`src/rtl/uart_host_ctrl.sv`:
```
// Host-side initiator for a UART chip-select register interface: byte stream in, strobes out.
// Define UART_HOST_ERR_CNT_EN to add the saturating PERR_CNT/FERR_CNT error counters.
module uart_host_ctrl #(
   parameter int unsigned GUARD_CYCLES = 2,
   parameter int unsigned RX_PRIORITY  = 1
) (
   input  logic       CLK,
   input  logic       RESET,
   input  logic       TX_VALID,
   input  logic [7:0] TX_DATA,
   output logic       TX_READY,
   output logic       RX_VALID,
   output logic [7:0] RX_DATA,
   output logic       RX_PERR,
   output logic       RX_FERR,
   input  logic       RX_READY,
   output logic       OVF_SEEN,
   input  logic       CLR_ERR,
`ifdef UART_HOST_ERR_CNT_EN
   output logic [7:0] PERR_CNT,
   output logic [7:0] FERR_CNT,
`endif
   output logic       CSN,
   output logic       WEN,
   output logic       OEN,
   output logic [7:0] DATA_IN,
   input  logic [7:0] DATA_OUT,
   input  logic       TXRDY,
   input  logic       RXRDY,
   input  logic       PARITY_ERR,
   input  logic       FRAMING_ERR,
   input  logic       OVERFLOW
);

   typedef enum logic [1:0] {StIdle, StWr, StRd, StGuard} state_e;

   localparam logic [3:0] GuardLoad = 4'(GUARD_CYCLES);

   state_e     state_q, state_d;
   logic [3:0] guard_cnt_q, guard_cnt_d;
   logic       csn_q, csn_d;
   logic       wen_q, wen_d;
   logic       oen_q, oen_d;
   logic [7:0] data_in_q, data_in_d;
   logic       rx_valid_q, rx_valid_d;
   logic [7:0] rx_data_q, rx_data_d;
   logic       rx_perr_q, rx_perr_d;
   logic       rx_ferr_q, rx_ferr_d;
   logic       ovf_q, ovf_d;

   logic rd_req, wr_req;
   logic serve_rd, serve_wr;
   logic capture;

   // A held byte blocks further reads so the UART keeps the data under backpressure.
   assign rd_req  = RXRDY & ~rx_valid_q;
   assign wr_req  = TX_VALID & TXRDY;
   assign capture = (state_q == StRd);

   always_comb begin
      serve_rd = 1'b0;
      serve_wr = 1'b0;
      if (state_q == StIdle) begin
         if (RX_PRIORITY != 0) begin
            serve_rd = rd_req;
            serve_wr = wr_req & ~rd_req;
         end else begin
            serve_wr = wr_req;
            serve_rd = rd_req & ~wr_req;
         end
      end
   end

   assign TX_READY = serve_wr & ~RESET;

   // Strobe levels are computed one cycle ahead so the pins come straight from flops.
   always_comb begin
      state_d     = state_q;
      guard_cnt_d = guard_cnt_q;
      csn_d       = 1'b1;
      wen_d       = 1'b1;
      oen_d       = 1'b1;
      data_in_d   = data_in_q;
      unique case (state_q)
         StIdle: begin
            if (serve_wr) begin
               state_d   = StWr;
               csn_d     = 1'b0;
               wen_d     = 1'b0;
               data_in_d = TX_DATA;
            end else if (serve_rd) begin
               state_d = StRd;
               csn_d   = 1'b0;
               oen_d   = 1'b0;
            end
         end
         StWr, StRd: begin
            state_d     = StGuard;
            guard_cnt_d = GuardLoad;
         end
         StGuard: begin
            guard_cnt_d = guard_cnt_q - 4'd1;
            if (guard_cnt_q <= 4'd1) begin
               state_d     = StIdle;
               guard_cnt_d = 4'd0;
            end
         end
         default: begin
            state_d     = StIdle;
            guard_cnt_d = 4'd0;
         end
      endcase
   end

   always_comb begin
      rx_valid_d = rx_valid_q;
      rx_data_d  = rx_data_q;
      rx_perr_d  = rx_perr_q;
      rx_ferr_d  = rx_ferr_q;
      if (rx_valid_q && RX_READY) begin
         rx_valid_d = 1'b0;
      end
      if (capture) begin
         rx_valid_d = 1'b1;
         rx_data_d  = DATA_OUT;
         rx_perr_d  = PARITY_ERR;
         rx_ferr_d  = FRAMING_ERR;
      end
   end

   // A fresh overflow beats a simultaneous clear.
   assign ovf_d = OVERFLOW | (ovf_q & ~CLR_ERR);

   always_ff @(posedge CLK or posedge RESET) begin
      if (RESET) begin
         state_q     <= StIdle;
         guard_cnt_q <= 4'd0;
         csn_q       <= 1'b1;
         wen_q       <= 1'b1;
         oen_q       <= 1'b1;
         data_in_q   <= 8'h00;
         rx_valid_q  <= 1'b0;
         rx_data_q   <= 8'h00;
         rx_perr_q   <= 1'b0;
         rx_ferr_q   <= 1'b0;
         ovf_q       <= 1'b0;
      end else begin
         state_q     <= state_d;
         guard_cnt_q <= guard_cnt_d;
         csn_q       <= csn_d;
         wen_q       <= wen_d;
         oen_q       <= oen_d;
         data_in_q   <= data_in_d;
         rx_valid_q  <= rx_valid_d;
         rx_data_q   <= rx_data_d;
         rx_perr_q   <= rx_perr_d;
         rx_ferr_q   <= rx_ferr_d;
         ovf_q       <= ovf_d;
      end
   end

   assign CSN      = csn_q;
   assign WEN      = wen_q;
   assign OEN      = oen_q;
   assign DATA_IN  = data_in_q;
   assign RX_VALID = rx_valid_q;
   assign RX_DATA  = rx_data_q;
   assign RX_PERR  = rx_perr_q;
   assign RX_FERR  = rx_ferr_q;
   assign OVF_SEEN = ovf_q;

`ifdef UART_HOST_ERR_CNT_EN
   logic [7:0] perr_cnt_q, perr_cnt_d;
   logic [7:0] ferr_cnt_q, ferr_cnt_d;

   // Clear beats a same-cycle increment; both counters saturate at 255.
   always_comb begin
      perr_cnt_d = perr_cnt_q;
      ferr_cnt_d = ferr_cnt_q;
      if (CLR_ERR) begin
         perr_cnt_d = 8'd0;
         ferr_cnt_d = 8'd0;
      end else if (capture) begin
         if (PARITY_ERR && (perr_cnt_q != 8'hFF)) begin
            perr_cnt_d = perr_cnt_q + 8'd1;
         end
         if (FRAMING_ERR && (ferr_cnt_q != 8'hFF)) begin
            ferr_cnt_d = ferr_cnt_q + 8'd1;
         end
      end
   end

   always_ff @(posedge CLK or posedge RESET) begin
      if (RESET) begin
         perr_cnt_q <= 8'd0;
         ferr_cnt_q <= 8'd0;
      end else begin
         perr_cnt_q <= perr_cnt_d;
         ferr_cnt_q <= ferr_cnt_d;
      end
   end

   assign PERR_CNT = perr_cnt_q;
   assign FERR_CNT = ferr_cnt_q;
`endif

endmodule

```
`config.mk`:
```
export PLATFORM = asap7
export DESIGN_NAME = uart_host_ctrl
export DESIGN_NICKNAME = d
export VERILOG_FILES = /design/src/rtl/uart_host_ctrl.sv
export SDC_FILE = /design/constraint.sdc
export NUM_CORES = 1
export LEC_CHECK = 0
export BUFFER_PORTS_ARGS = -buffer_cell BUFx2_ASAP7_75t_R
export CORE_MARGIN = 2
export CORE_UTILIZATION = 55
export CORNER = WC
export CTS_CLUSTER_SIZE = 20
export DETAILED_ROUTE_END_ITERATION = 6
export PLACE_DENSITY = 0.86
export SLEW_MARGIN = 20
export SYNTH_ARGS = -nofsm -noshare
export SYNTH_HDL_FRONTEND = slang
export SYNTH_SLANG_ARGS = --single-unit
```
`constraint.sdc`:
```
# times in ps, capacitances in fF
create_clock -name CLK -period 740 [get_ports CLK]
set_input_delay 74 -clock CLK [delete_from_list [all_inputs] [get_ports CLK]]
set_output_delay 74 -clock CLK [all_outputs]
set_load 1 [all_outputs]
```
# Yosys cells after proc, flatten, opt, wreduce, memory -nomap -nowiden
# Cells that the tools add are included.
[word_totals]
register_bits = 29
in_bits = 26
output_inout_bits = 24
wordCells = 52
[op_classes]
n_addsub = 1
order_cmp = 1
n_eq_ne = 5
mux = 17
bitwise = 10
reduce_logical = 7
[ops]
columns = ["cell", "n"]
rows = [
  ["1-bit two-way mux", 11],
  ["4-bit one-hot mux with 2 select lines", 1],
  ["2-bit two-way mux", 3],
  ["2-bit one-hot mux with 3 select lines", 1],
  ["1-bit bitwise AND", 5],
  ["2-bit == test (second input constant)", 2],
  ["4-bit by 1-bit <= comparator with 1-bit output (second input constant)", 1],
  ["4-bit two-way mux", 1],
  ["1-bit inverter", 4],
  ["2-bit AND reduction", 2],
  ["2-bit nonzero test", 2],
  ["4-bit by 1-bit subtractor with 4-bit output (second input constant)", 1],
  ["3-bit != test (second input constant)", 1],
  ["2-bit by 1-bit == test with 1-bit output (second input constant)", 1],
  ["2-bit logical NOT", 1],
  ["2-bit != test (second input constant)", 1],
  ["2-bit OR reduction", 1],
  ["1-bit logical AND", 1],
  ["1-bit OR", 1],
]

# Logic depth before layout (Yosys ltp)
# Gate-level depths: netlist (run 1).
[logic_depth]
word_depth = 7
ltp_mapped = 5
depth_no_buf = 4

# Least setup slack after synthesis (run 1)
# Ideal clock, no wire load.
[synth_path]
kind = "register to output"
start = "register state_q[0]"
end = "output port TX_READY"
arrival_time_ps = 290.4
t_required_ps = 666.0
path_slack_ps = 375.6
stages_incl_launch_ff = 6
n_path_buf = 2
path_cell_list = "DFFASRHQNx1 > NAND2x2 > OR3x1 > BUFx6f > BUFx12f > NOR2x1"
[synth_via]
elab_chain_len = 3
[synth_lines]
columns = ["item", "line", "text"]
rows = [
  ["from (decl)", "39", "state_e state_q, state_d;"],
  ["from (signal assigned)", "136", "state_q <= StIdle;"],
  ["from (signal assigned)", "148", "state_q <= state_d;"],
  ["2-bit logical NOT", "63", "if (state_q == StIdle) begin"],
  ["1-bit two-way mux", "63", ""],
  ["1-bit bitwise AND", "74", "assign TX_READY = serve_wr & ~RESET;"],
  ["to (decl)", "11", "output logic TX_READY,"],
]
# No other way between the ends.

# Worst setup path in the final report (run 1)
# Same ends and word-level chain as after synthesis.

==> results.toml, run 1 <==
[global_route]
grt.overflow.total = 0
grt_pass1_wl_um = 655
grt_pass1_vias = 1321
grt_max_degree = 30
track_usage_pct = 5.244

[clock_tree]
path_clk_slew_ps = 42
cts_buffer_depth = 2
clock-sinks = 29
cts_setup_buffers = 0
cts_resized = 0
postCtsHoldBufs = 0
clk_latency_ps = 72
cts_made_buffers = 5
cts_tree = "done"
cts_root_buf = "BUFx2"
ctsHtreeMaxLevel = 2

[drt]
drc_errors = 0
ant_nets = 0
dr_wl_m3_um = 196
routed_wirelength_um = 409
drt_iter0_drc = 17
vias_per_cell = 5.522
wire_per_inst_um = 1.629
wirelength_m2_um = 135
drt-pass1-iter-count = 3
vias = 1386
m4_length_um = 45

[placed_design]
numPortBuffers = 49
dp_hpwl_um = 332.6
gp_congestion = 0.5041

[synth]
syn_avg_cell_area_um2 = 0.1482
synth-seq-area-share_pct = 57.08
post_synth_inst_count = 130
ys_ff_latch = 29
yosysWarnings = 1
synth_cell_type_count = 18
syn_area_um2 = 19.26

[timing]
fmax_ghz = 1.674
setup_viol = 0
whs_ps = 6.803
tns_ps = 0
finalCritPeriodShare_pct = 80.72
worst_slew_pin_slew_ps = 230.3
slew_headroom_pct = 28.04
rsz0062_at_grt = "false"
fin_crit_ps = 597.3
fin_skew_ps = 7.090
hold_violations = 0
slew_viol_final = 0

[critical_path]
crit_type = "register to output pin"
r2r_cells = 4
timing.rr.start = "state_q[0]"
reg2reg_slack_ps = 271
cp_max_fo = 18
startpoint = "state_q[0]"
reg2reg_to = "DATA_IN[0]"
critPathCaptureType = "output pin"
crit_path_start_kind = "register"
required_ps = 666
worstPathArrival_ps = 523
cp_slowest_cell = "DFFASRHQNx1"
worstPathCellList = "NAND2x2 > OR3x1 > NOR2x1 > BUFx2"
cpPeakStageDelay_ps = 163

[min_path]
hold_path_depth = 2
hold_path_startpoint = "RX_READY"
whs_endpoint = "RX_VALID"
hold_class = "input port to register"

[finish]
syn_to_final_growth_pct = 31.27
nets = 235
layout_common_cells = "BUFx2, DFFASRHQNx1, TIEHIx1"
n_fill_cell = 160
drive_above_1_share_pct = 39.23
final_common_cell = "BUFx2"
num_antenna_cells = 0

[floorplanning]
die_area_um2 = 98.35
num_io_pins = 50
initial_core_util_pct = 58.25
fp.dieW_um = 9.917
coreArea_um2 = 33.07
die_y_um = 9.917
num_rows = 21

[power_and_ir_drop]
peakVddDrop_v = 0.004510
power.internal_mw = 0.1088
pwr-share-seq_pct = 42.8
switchingPower_mw = 0.05445
p_sw_share_pct = 33.31
p_per_area_nw_per_um2 = 6465
p_leak_nw = 220.1
clkPwrFrac_pct = 12.9
comb_power_share_pct = 44.3
totalPowerFinal_mw = 0.1635

[run]
drv_cap = 0

[outcome]
outcome = "finished, final reports clean"
synth_stat cells:
library cell | number | area (um2)
DFFASRHQNx1 | 29 | 10.99
INVx1 | 29 | 1.268
OA21x2 | 21 | 2.143
AO21x1 | 15 | 1.312
NAND2x1 | 12 | 1.050
NOR2x1 | 4 | 0.3499
OAI21x1 | 4 | 0.4666
BUFx2 | 3 | 0.2187
AND3x1 | 2 | 0.1750
OR2x2 | 2 | 0.1750
OR3x1 | 2 | 0.1750
AND2x2 | 1 | 0.08748
AOI22x1 | 1 | 0.1458
BUFx12f | 1 | 0.2624
BUFx6f | 1 | 0.1458
NAND2x2 | 1 | 0.1458
OR4x1 | 1 | 0.1021
TIEHIx1 | 1 | 0.04374
logic make-up (layout without fill, tap and decap cells):
family	count (synthesis)	after routing	synth area share [%]
other	1	29	0.2271
AND/OR/NAND/NOR	25	25	11.73
buffers and inverters	34	85	9.841
AO/OA/AOI/OAI	41	41	21.12
flip-flops	29	29	57.08
power by group through the flow:
stage               Combinational, mW  Clock [mW]  Sequential, mW
global route                   0.0771      0.0228          0.0709
floorplan                      0.0550           0          0.0685
detailed placement             0.0730           0          0.0710
finish                         0.0725      0.0211          0.0699
global placement               0.0714           0          0.0705
CTS                            0.0733      0.0215          0.0699
layout make-up:
class	instances	area (um2)	share of cell area, %
Timing Repair Buffer	49	3.572	14.13
Tap cell	42	1.225	4.844
Multi-Input combinational cell	66	6.328	25.03
Clock buffer	7	0.6124	2.422
Inverter	29	1.283	5.075
Tie cell	29	1.268	5.017
Sequential cell	29	10.99	43.48
worst max path at each step:
stage,to,slack (ps),cells past startpoint
floorplan,TX_READY,376,5
finish,TX_READY,143,4
global route,TX_READY,118,4
detailed placement,TX_READY,227,4
global placement,TX_READY,238,4
CTS,TX_READY,140,4
stage by stage:
| step | worst slack (ps) | area (um2) | std cells | util, % |
|---|---|---|---|---|
| 3_5_place_dp | 227.4 | 24.67 | 244 | 74.60 |
| 2_1_floorplan | 375.6 | 20.48 | 158 | - |
| 3_3_place_gp | 238.5 | 24.67 | 244 | 74.60 |
| 5_1_grt | 117.6 | 25.28 | 251 | 76.46 |
| 4_1_cts | 140.3 | 25.28 | 251 | 76.46 |
| 6_report | 142.7 | 25.28 | 251 | 76.46 |
sequential cells by signal (all words and copies together), names as in the netlist:
register     flops
DATA_IN          8
RX_DATA          8
guard_cnt_q      4
state_q          2
CSN              1
OEN              1
OVF_SEEN         1
RX_FERR          1
RX_PERR          1
RX_VALID         1
WEN              1
routing by layer:
| layer | share of wire [%] | GRT usage (%) | vias to the layer above |
|---|---|---|---|
| M2 | 33 | 9.703 | 714 |
| M5 | 8.1 | 3.043 | 0 |
| M4 | 11 | 2.828 | 39 |
| M3 | 48 | 10.33 | 103 |
| M6 | 0 | 0 | 0 |
| M7 | 0 | 0 | - |
| M1 | - | - | 530 |
worst max-delay path: cells and delay by family (launching register included):
kind | cells | cell delay, ps
and+or+nand+nor | 3 | 244
buffers and inverters | 1 | 41
DFF | 1 | 163
Power figures use the tool's default switching activity.
==> inputs of run 2 (changes only) <==
--- a/config.mk
+++ b/config.mk
@@ -7,11 +7,11 @@
 export LEC_CHECK = 0
 export BUFFER_PORTS_ARGS = -buffer_cell BUFx2_ASAP7_75t_R
 export CORE_MARGIN = 2
-export CORE_UTILIZATION = 55
+export CORE_UTILIZATION = 51
 export CORNER = WC
 export CTS_CLUSTER_SIZE = 20
 export DETAILED_ROUTE_END_ITERATION = 6
-export PLACE_DENSITY = 0.86
+export PLACE_DENSITY = 0.81
 export SLEW_MARGIN = 20
 export SYNTH_ARGS = -nofsm -noshare
 export SYNTH_HDL_FRONTEND = slang
==> constraint.sdc (replaced) <==
# times in ps, capacitances in fF
create_clock -name CLK -period 600 [get_ports CLK]
set_input_delay 60 -clock CLK [delete_from_list [all_inputs] [get_ports CLK]]
set_output_delay 60 -clock CLK [all_outputs]
set_load 1 [all_outputs]
==> run 2 against run 1 <==
Effect of this change:
- global-route usage fell by 0.27 points
- combinational power rose by 27%
- cell count rose by 2.0%
- register-to-register slack got worse by 80 ps
- sequential share of layout area fell by 0.86 points
- highest routed layer unchanged
- critical path depth did not move
- clock-buffer cell count rose by 1
- flip-flop and latch count did not move
- via count fell by 0.36%
- total power rose by 29%
- hold slack improved by 2.2 ps
==> results.toml, run 2 (synthesized netlist as in run 1, its figures left out) <==
[placed_design]
dp_hpwl_um = 324.2
numPortBuffers = 49
place_area_um2 = 24.80
dp_cells = 247
gp_congestion = 0.5317

[floorplanning]
fp.dieW_um = 10.15
die_y_um = 10.15
num_io_pins = 50
initial_core_util_pct = 53.61
coreArea_um2 = 35.93
die_area_um2 = 102.9
num_rows = 22

[timing]
fin_skew_ps = 5.582
fmax_ghz = 1.897
tns_ps = 0
finalCritPeriodShare_pct = 87.86
worst_slew_pin_slew_ps = 230.0
slew_headroom_pct = 28.14
slew_viol_final = 0
setup_viol = 0
rsz0062_at_grt = "false"
fin_crit_ps = 527.2
hold_violations = 0

[clock_tree]
cts_tree = "done"
path_clk_slew_ps = 41
cts_root_buf = "BUFx2"
cts_buffer_depth = 2
cts_made_buffers = 5
cts_setup_buffers = 0
clk_latency_ps = 72
ctsHtreeMaxLevel = 2
cts_resized = 0
clock-sinks = 29
postCtsHoldBufs = 1

[critical_path]
worstPathCellList = "NAND2x2 > OR3x1 > NOR2x1 > BUFx2"
reg2reg_slack_ps = 191
cpPeakStageDelay_ps = 124
reg2reg_to = "DATA_IN[4]"
cp.depth = 4
worst-path-buf-inv = 1
startpoint = "state_q[1]"
cp_slowest_cell = "DFFASRHQNx1"
critPathCaptureType = "output pin"
crit_path_start_kind = "register"
required_ps = 540
timing.rr.start = "state_q[1]"
path_delay_family = "simple AND/OR/NAND/NOR gates"
cp_max_fo = 18
crit_type = "register to output pin"
r2r_cells = 3
worstPathArrival_ps = 467

[drt]
vias = 1381
drc_errors = 0
wire_per_inst_um = 1.566
drt_iter0_drc = 30
vias_per_cell = 5.395
drt-pass1-iter-count = 4
ant_nets = 0
routed_wirelength_um = 401

[min_path]
whs_endpoint = "OVF_SEEN"
hold_path_depth = 2
hold_path_startpoint = "OVERFLOW"
hold_class = "input port to register"

[outcome]
outcome = "finished, final reports clean"

[finish]
nets = 237
layout_common_cells = "BUFx2, DFFASRHQNx1, TIEHIx1"
final_area_um2 = 25.79
final_common_cell = "BUFx2"
num_antenna_cells = 0
drive_above_1_share_pct = 40.09
syn_to_final_growth_pct = 33.91
stdcell_count = 256

[power_and_ir_drop]
p_leak_nw = 228.9
peakVddDrop_v = 0.002644
p_per_area_nw_per_um2 = 8187
pwr-share-seq_pct = 39.7
p_sw_share_pct = 32.12
power.internal_mw = 0.1431
comb_power_share_pct = 43.6
clkPwrFrac_pct = 16.7
switchingPower_mw = 0.06783

[run]
drv_cap = 0

[global_route]
grt_max_degree = 30
track_usage_pct = 4.979
grt.overflow.total = 0
grt_pass1_wl_um = 644
grt_pass1_vias = 1328
## run 2: metrics by stage
step	hold slack [ps]	power (mW)	setup slack (ps)	utilization (%)
4_1_cts	7.338	0.2130	70.45	71.79
3_5_place_dp	77.83	0.1780	158.7	69.03
2_1_floorplan	52.52	0.1523	249.6	-
5_1_grt	5.110	0.2202	43.04	71.79
3_3_place_gp	76.79	0.1757	166.6	69.03
6_report	8.959	0.2112	72.82	71.79
## run 2: area by class of cell
cell class / instances / area [um2]
tap: 44 / 1.283
clock buffer: 8 / 0.9185
timing repair buffer: 51 / 3.718
multi-input combinational: 66 / 6.328
fill: 187 / 10.13
sequential: 29 / 10.99
tie: 29 / 1.268
inverter: 29 / 1.283
## run 2: worst register-to-register path: stages (launching register included)
cell	delay [ps]
DFFASRHQNx1	124
NAND2x2	57
OR3x1	125
OA21x2	75
## run 2: worst max-delay path by stage
stage	endpoint	slack, ps
4_1_cts	TX_READY	70
2_1_floorplan	TX_READY	250
3_5_place_dp	TX_READY	159
6_report	TX_READY	73
3_3_place_gp	TX_READY	167
5_1_grt	TX_READY	43
## run 2: per-layer routing
metal / up-vias / routed length, um / global-route usage [%]
M7: - / 0 / 0
M6: 0 / 0 / 0
M5: 0 / 31 / 2.363
M4: 32 / 40 / 2.778
M3: 87 / 187 / 9.341
M2: 727 / 142 / 10.10
M1: 535 / - / -
## run 2: power groups by stage
stage / registers, mW / clock network (mW) / logic (mW)
3_5_place_dp: 0.0852 / 0 / 0.0928
6_report: 0.0837 / 0.0354 / 0.0921
3_3_place_gp: 0.0847 / 0 / 0.0910
5_1_grt: 0.0849 / 0.0373 / 0.0980
4_1_cts: 0.0839 / 0.0357 / 0.0934
2_1_floorplan: 0.0845 / 0 / 0.0678
==> inputs of run 3 (changes only) <==
--- a/config.mk
+++ b/config.mk
@@ -6,12 +6,10 @@
 export NUM_CORES = 1
 export LEC_CHECK = 0
 export BUFFER_PORTS_ARGS = -buffer_cell BUFx2_ASAP7_75t_R
-export CORE_MARGIN = 2
-export CORE_UTILIZATION = 51
+export CORE_UTILIZATION = 35
 export CORNER = WC
 export CTS_CLUSTER_SIZE = 20
 export DETAILED_ROUTE_END_ITERATION = 6
-export PLACE_DENSITY = 0.81
 export SLEW_MARGIN = 20
 export SYNTH_ARGS = -nofsm -noshare
 export SYNTH_HDL_FRONTEND = slang
==> constraint.sdc (replaced) <==
# times in ps, capacitances in fF
create_clock -name CLK -period 463 [get_ports CLK]
set_input_delay 46.3 -clock CLK [delete_from_list [all_inputs] [get_ports CLK]]
set_output_delay 46.3 -clock CLK [all_outputs]
set_load 1 [all_outputs]
==> run 3 against run 2 <==
Effect of this change:
- clock power is 5% lower
- cell area increased by 6.5%
- clock-buffer cell count fell by 1
- core utilization decreased by 20 points
- sequential share of layout area is 2.6 points lower
- largest cell class unchanged
==> results.toml, run 3 (synthesized netlist as in run 1, its figures left out) <==
[global_route]
track_usage_pct = 5.334
grt_pass1_wl_um = 586
use_m3_pct = 8.916
gr-usage-m2_pct = 11.88
grt_pass1_vias = 1297
grt_max_degree = 30
grt.overflow.total = 0
grtUsagem4_pct = 2.748
grt-busiest-layer = "M2"

[min_path]
hold_path_depth = 3
hold_class = "input port to register"

[timing]
slew_headroom_pct = 39.10
tns_ps = 0
setup_viol = 0
fin_crit_ps = 422.8
finalCritPeriodShare_pct = 91.31
whs_ps = 13.04
finalWorstSetupSlack_ps = 40.23
fmax_ghz = 2.365
slew_viol_final = 0
worst_slew_pin_slew_ps = 194.9
fin_skew_ps = 5.664
hold_violations = 0
rsz0062_at_grt = "false"

[clock_tree]
cts_setup_buffers = 0
clk_latency_ps = 71
clock-sinks = 29
cts_tree = "done"
cts_buffer_depth = 2
cts_root_buf = "BUFx2"
path_clk_slew_ps = 39
ctsHtreeMaxLevel = 2
cts_made_buffers = 5

[critical_path]
r2r_cells = 5
required_ps = 417
cp_max_fo = 8
crit_type = "register to output pin"
worstPathArrival_ps = 376
crit_path_start_kind = "register"
critPathCaptureType = "output pin"

[finish]
drive_above_1_share_pct = 45.92
stdcell_count = 287
nets = 259
layout_common_cells = "BUFx2, DFFASRHQNx1, TIEHIx1"
num_antenna_cells = 0
final_common_cell = "BUFx2"
final_util_pct = 51.31
syn_to_final_growth_pct = 42.62

[drt]
m4_length_um = 39
dr_wl_m3_um = 157
vias_per_cell = 5.098
drt-pass1-iter-count = 2
wire_per_inst_um = 1.275
drc_errors = 0
routed_wirelength_um = 366
wirelength_m2_um = 143
drt_iter0_drc = 23
vias = 1463
ant_nets = 0

[floorplanning]
coreArea_um2 = 53.54
fp.dieW_um = 9.418
die_area_um2 = 88.70
num_rows = 27
num_io_pins = 50
initial_core_util_pct = 35.97
die_y_um = 9.418

[run]
drv_cap = 0

[placed_design]
gp_congestion = 0.4931
numPortBuffers = 49
dp_slack_ps = 75.27
dp_hpwl_um = 276.3
dp_cells = 258

[power_and_ir_drop]
peakVddDrop_v = 0.001622
p_per_area_nw_per_um2 = 9562
p_leak_nw = 247.1

[outcome]
outcome = "finished, final reports clean"
## run 3: worst paths after layout
path | from | endpoint | slack [ps]
setup / recovery | RX_VALID | TX_READY | 40
setup reg to reg | RX_VALID | DATA_IN[3] | 84
max in group asynchronous | RESET | CSN | 346
hold reg to reg | RX_VALID | RX_VALID | 94
hold / removal | RXRDY | CSN | 13
min in group asynchronous | RESET | DATA_IN[7] | 20
## run 3: report_power, final
part	internal [mW]	total, mW	switching, mW
Sequential	0.0931	0.109	0.0156
Combinational	0.0674	0.120	0.0527
Clock	0.0159	0.0335	0.0177
Total	0.176	0.263	0.0860
## run 3: layer usage
layer | vias up | part of all wire, %
M1 | 578 | -
M2 | 772 | 39
M3 | 83 | 43
M4 | 30 | 11
M5 | 0 | 6.8
M6 | 0 | 0
M7 | - | 0
## run 3: critical path, cell delays in order, from the launching register on
cell and delay [ps]:
DFFASRHQNx1 118, AND2x2 52, OR3x2 79, NOR2x1 22
BUFx2 32
## run 3: cell type report
| type | instances | area, um2 |
|---|---|---|
| inverters | 29 | 1.283 |
| multi-input cells | 66 | 6.342 |
| flip-flops and latches | 29 | 10.99 |
| tie cells | 29 | 1.268 |
| well taps | 54 | 1.575 |
| clock buffers | 7 | 0.6124 |
| repair buffers | 73 | 5.395 |
| fillers | 303 | 26.07 |
## run 3: repair_timing
action,CTS,global route
endpoints found under the hold margin,2,19
hold buffers,3,19
gates resized for setup,0,1
endpoints found under the setup margin,0,1
## run 3: per-stage QoR
| stage | instance area, um2 | total power, mW |
|---|---|---|
| after floorplan | 20.48 | 0.1973 |
| after global placement | 25.24 | 0.2289 |
| after detailed placement | 25.24 | 0.2294 |
| after CTS | 26.07 | 0.2631 |
| after global routing | 27.47 | 0.2754 |
| final | 27.47 | 0.2626 |
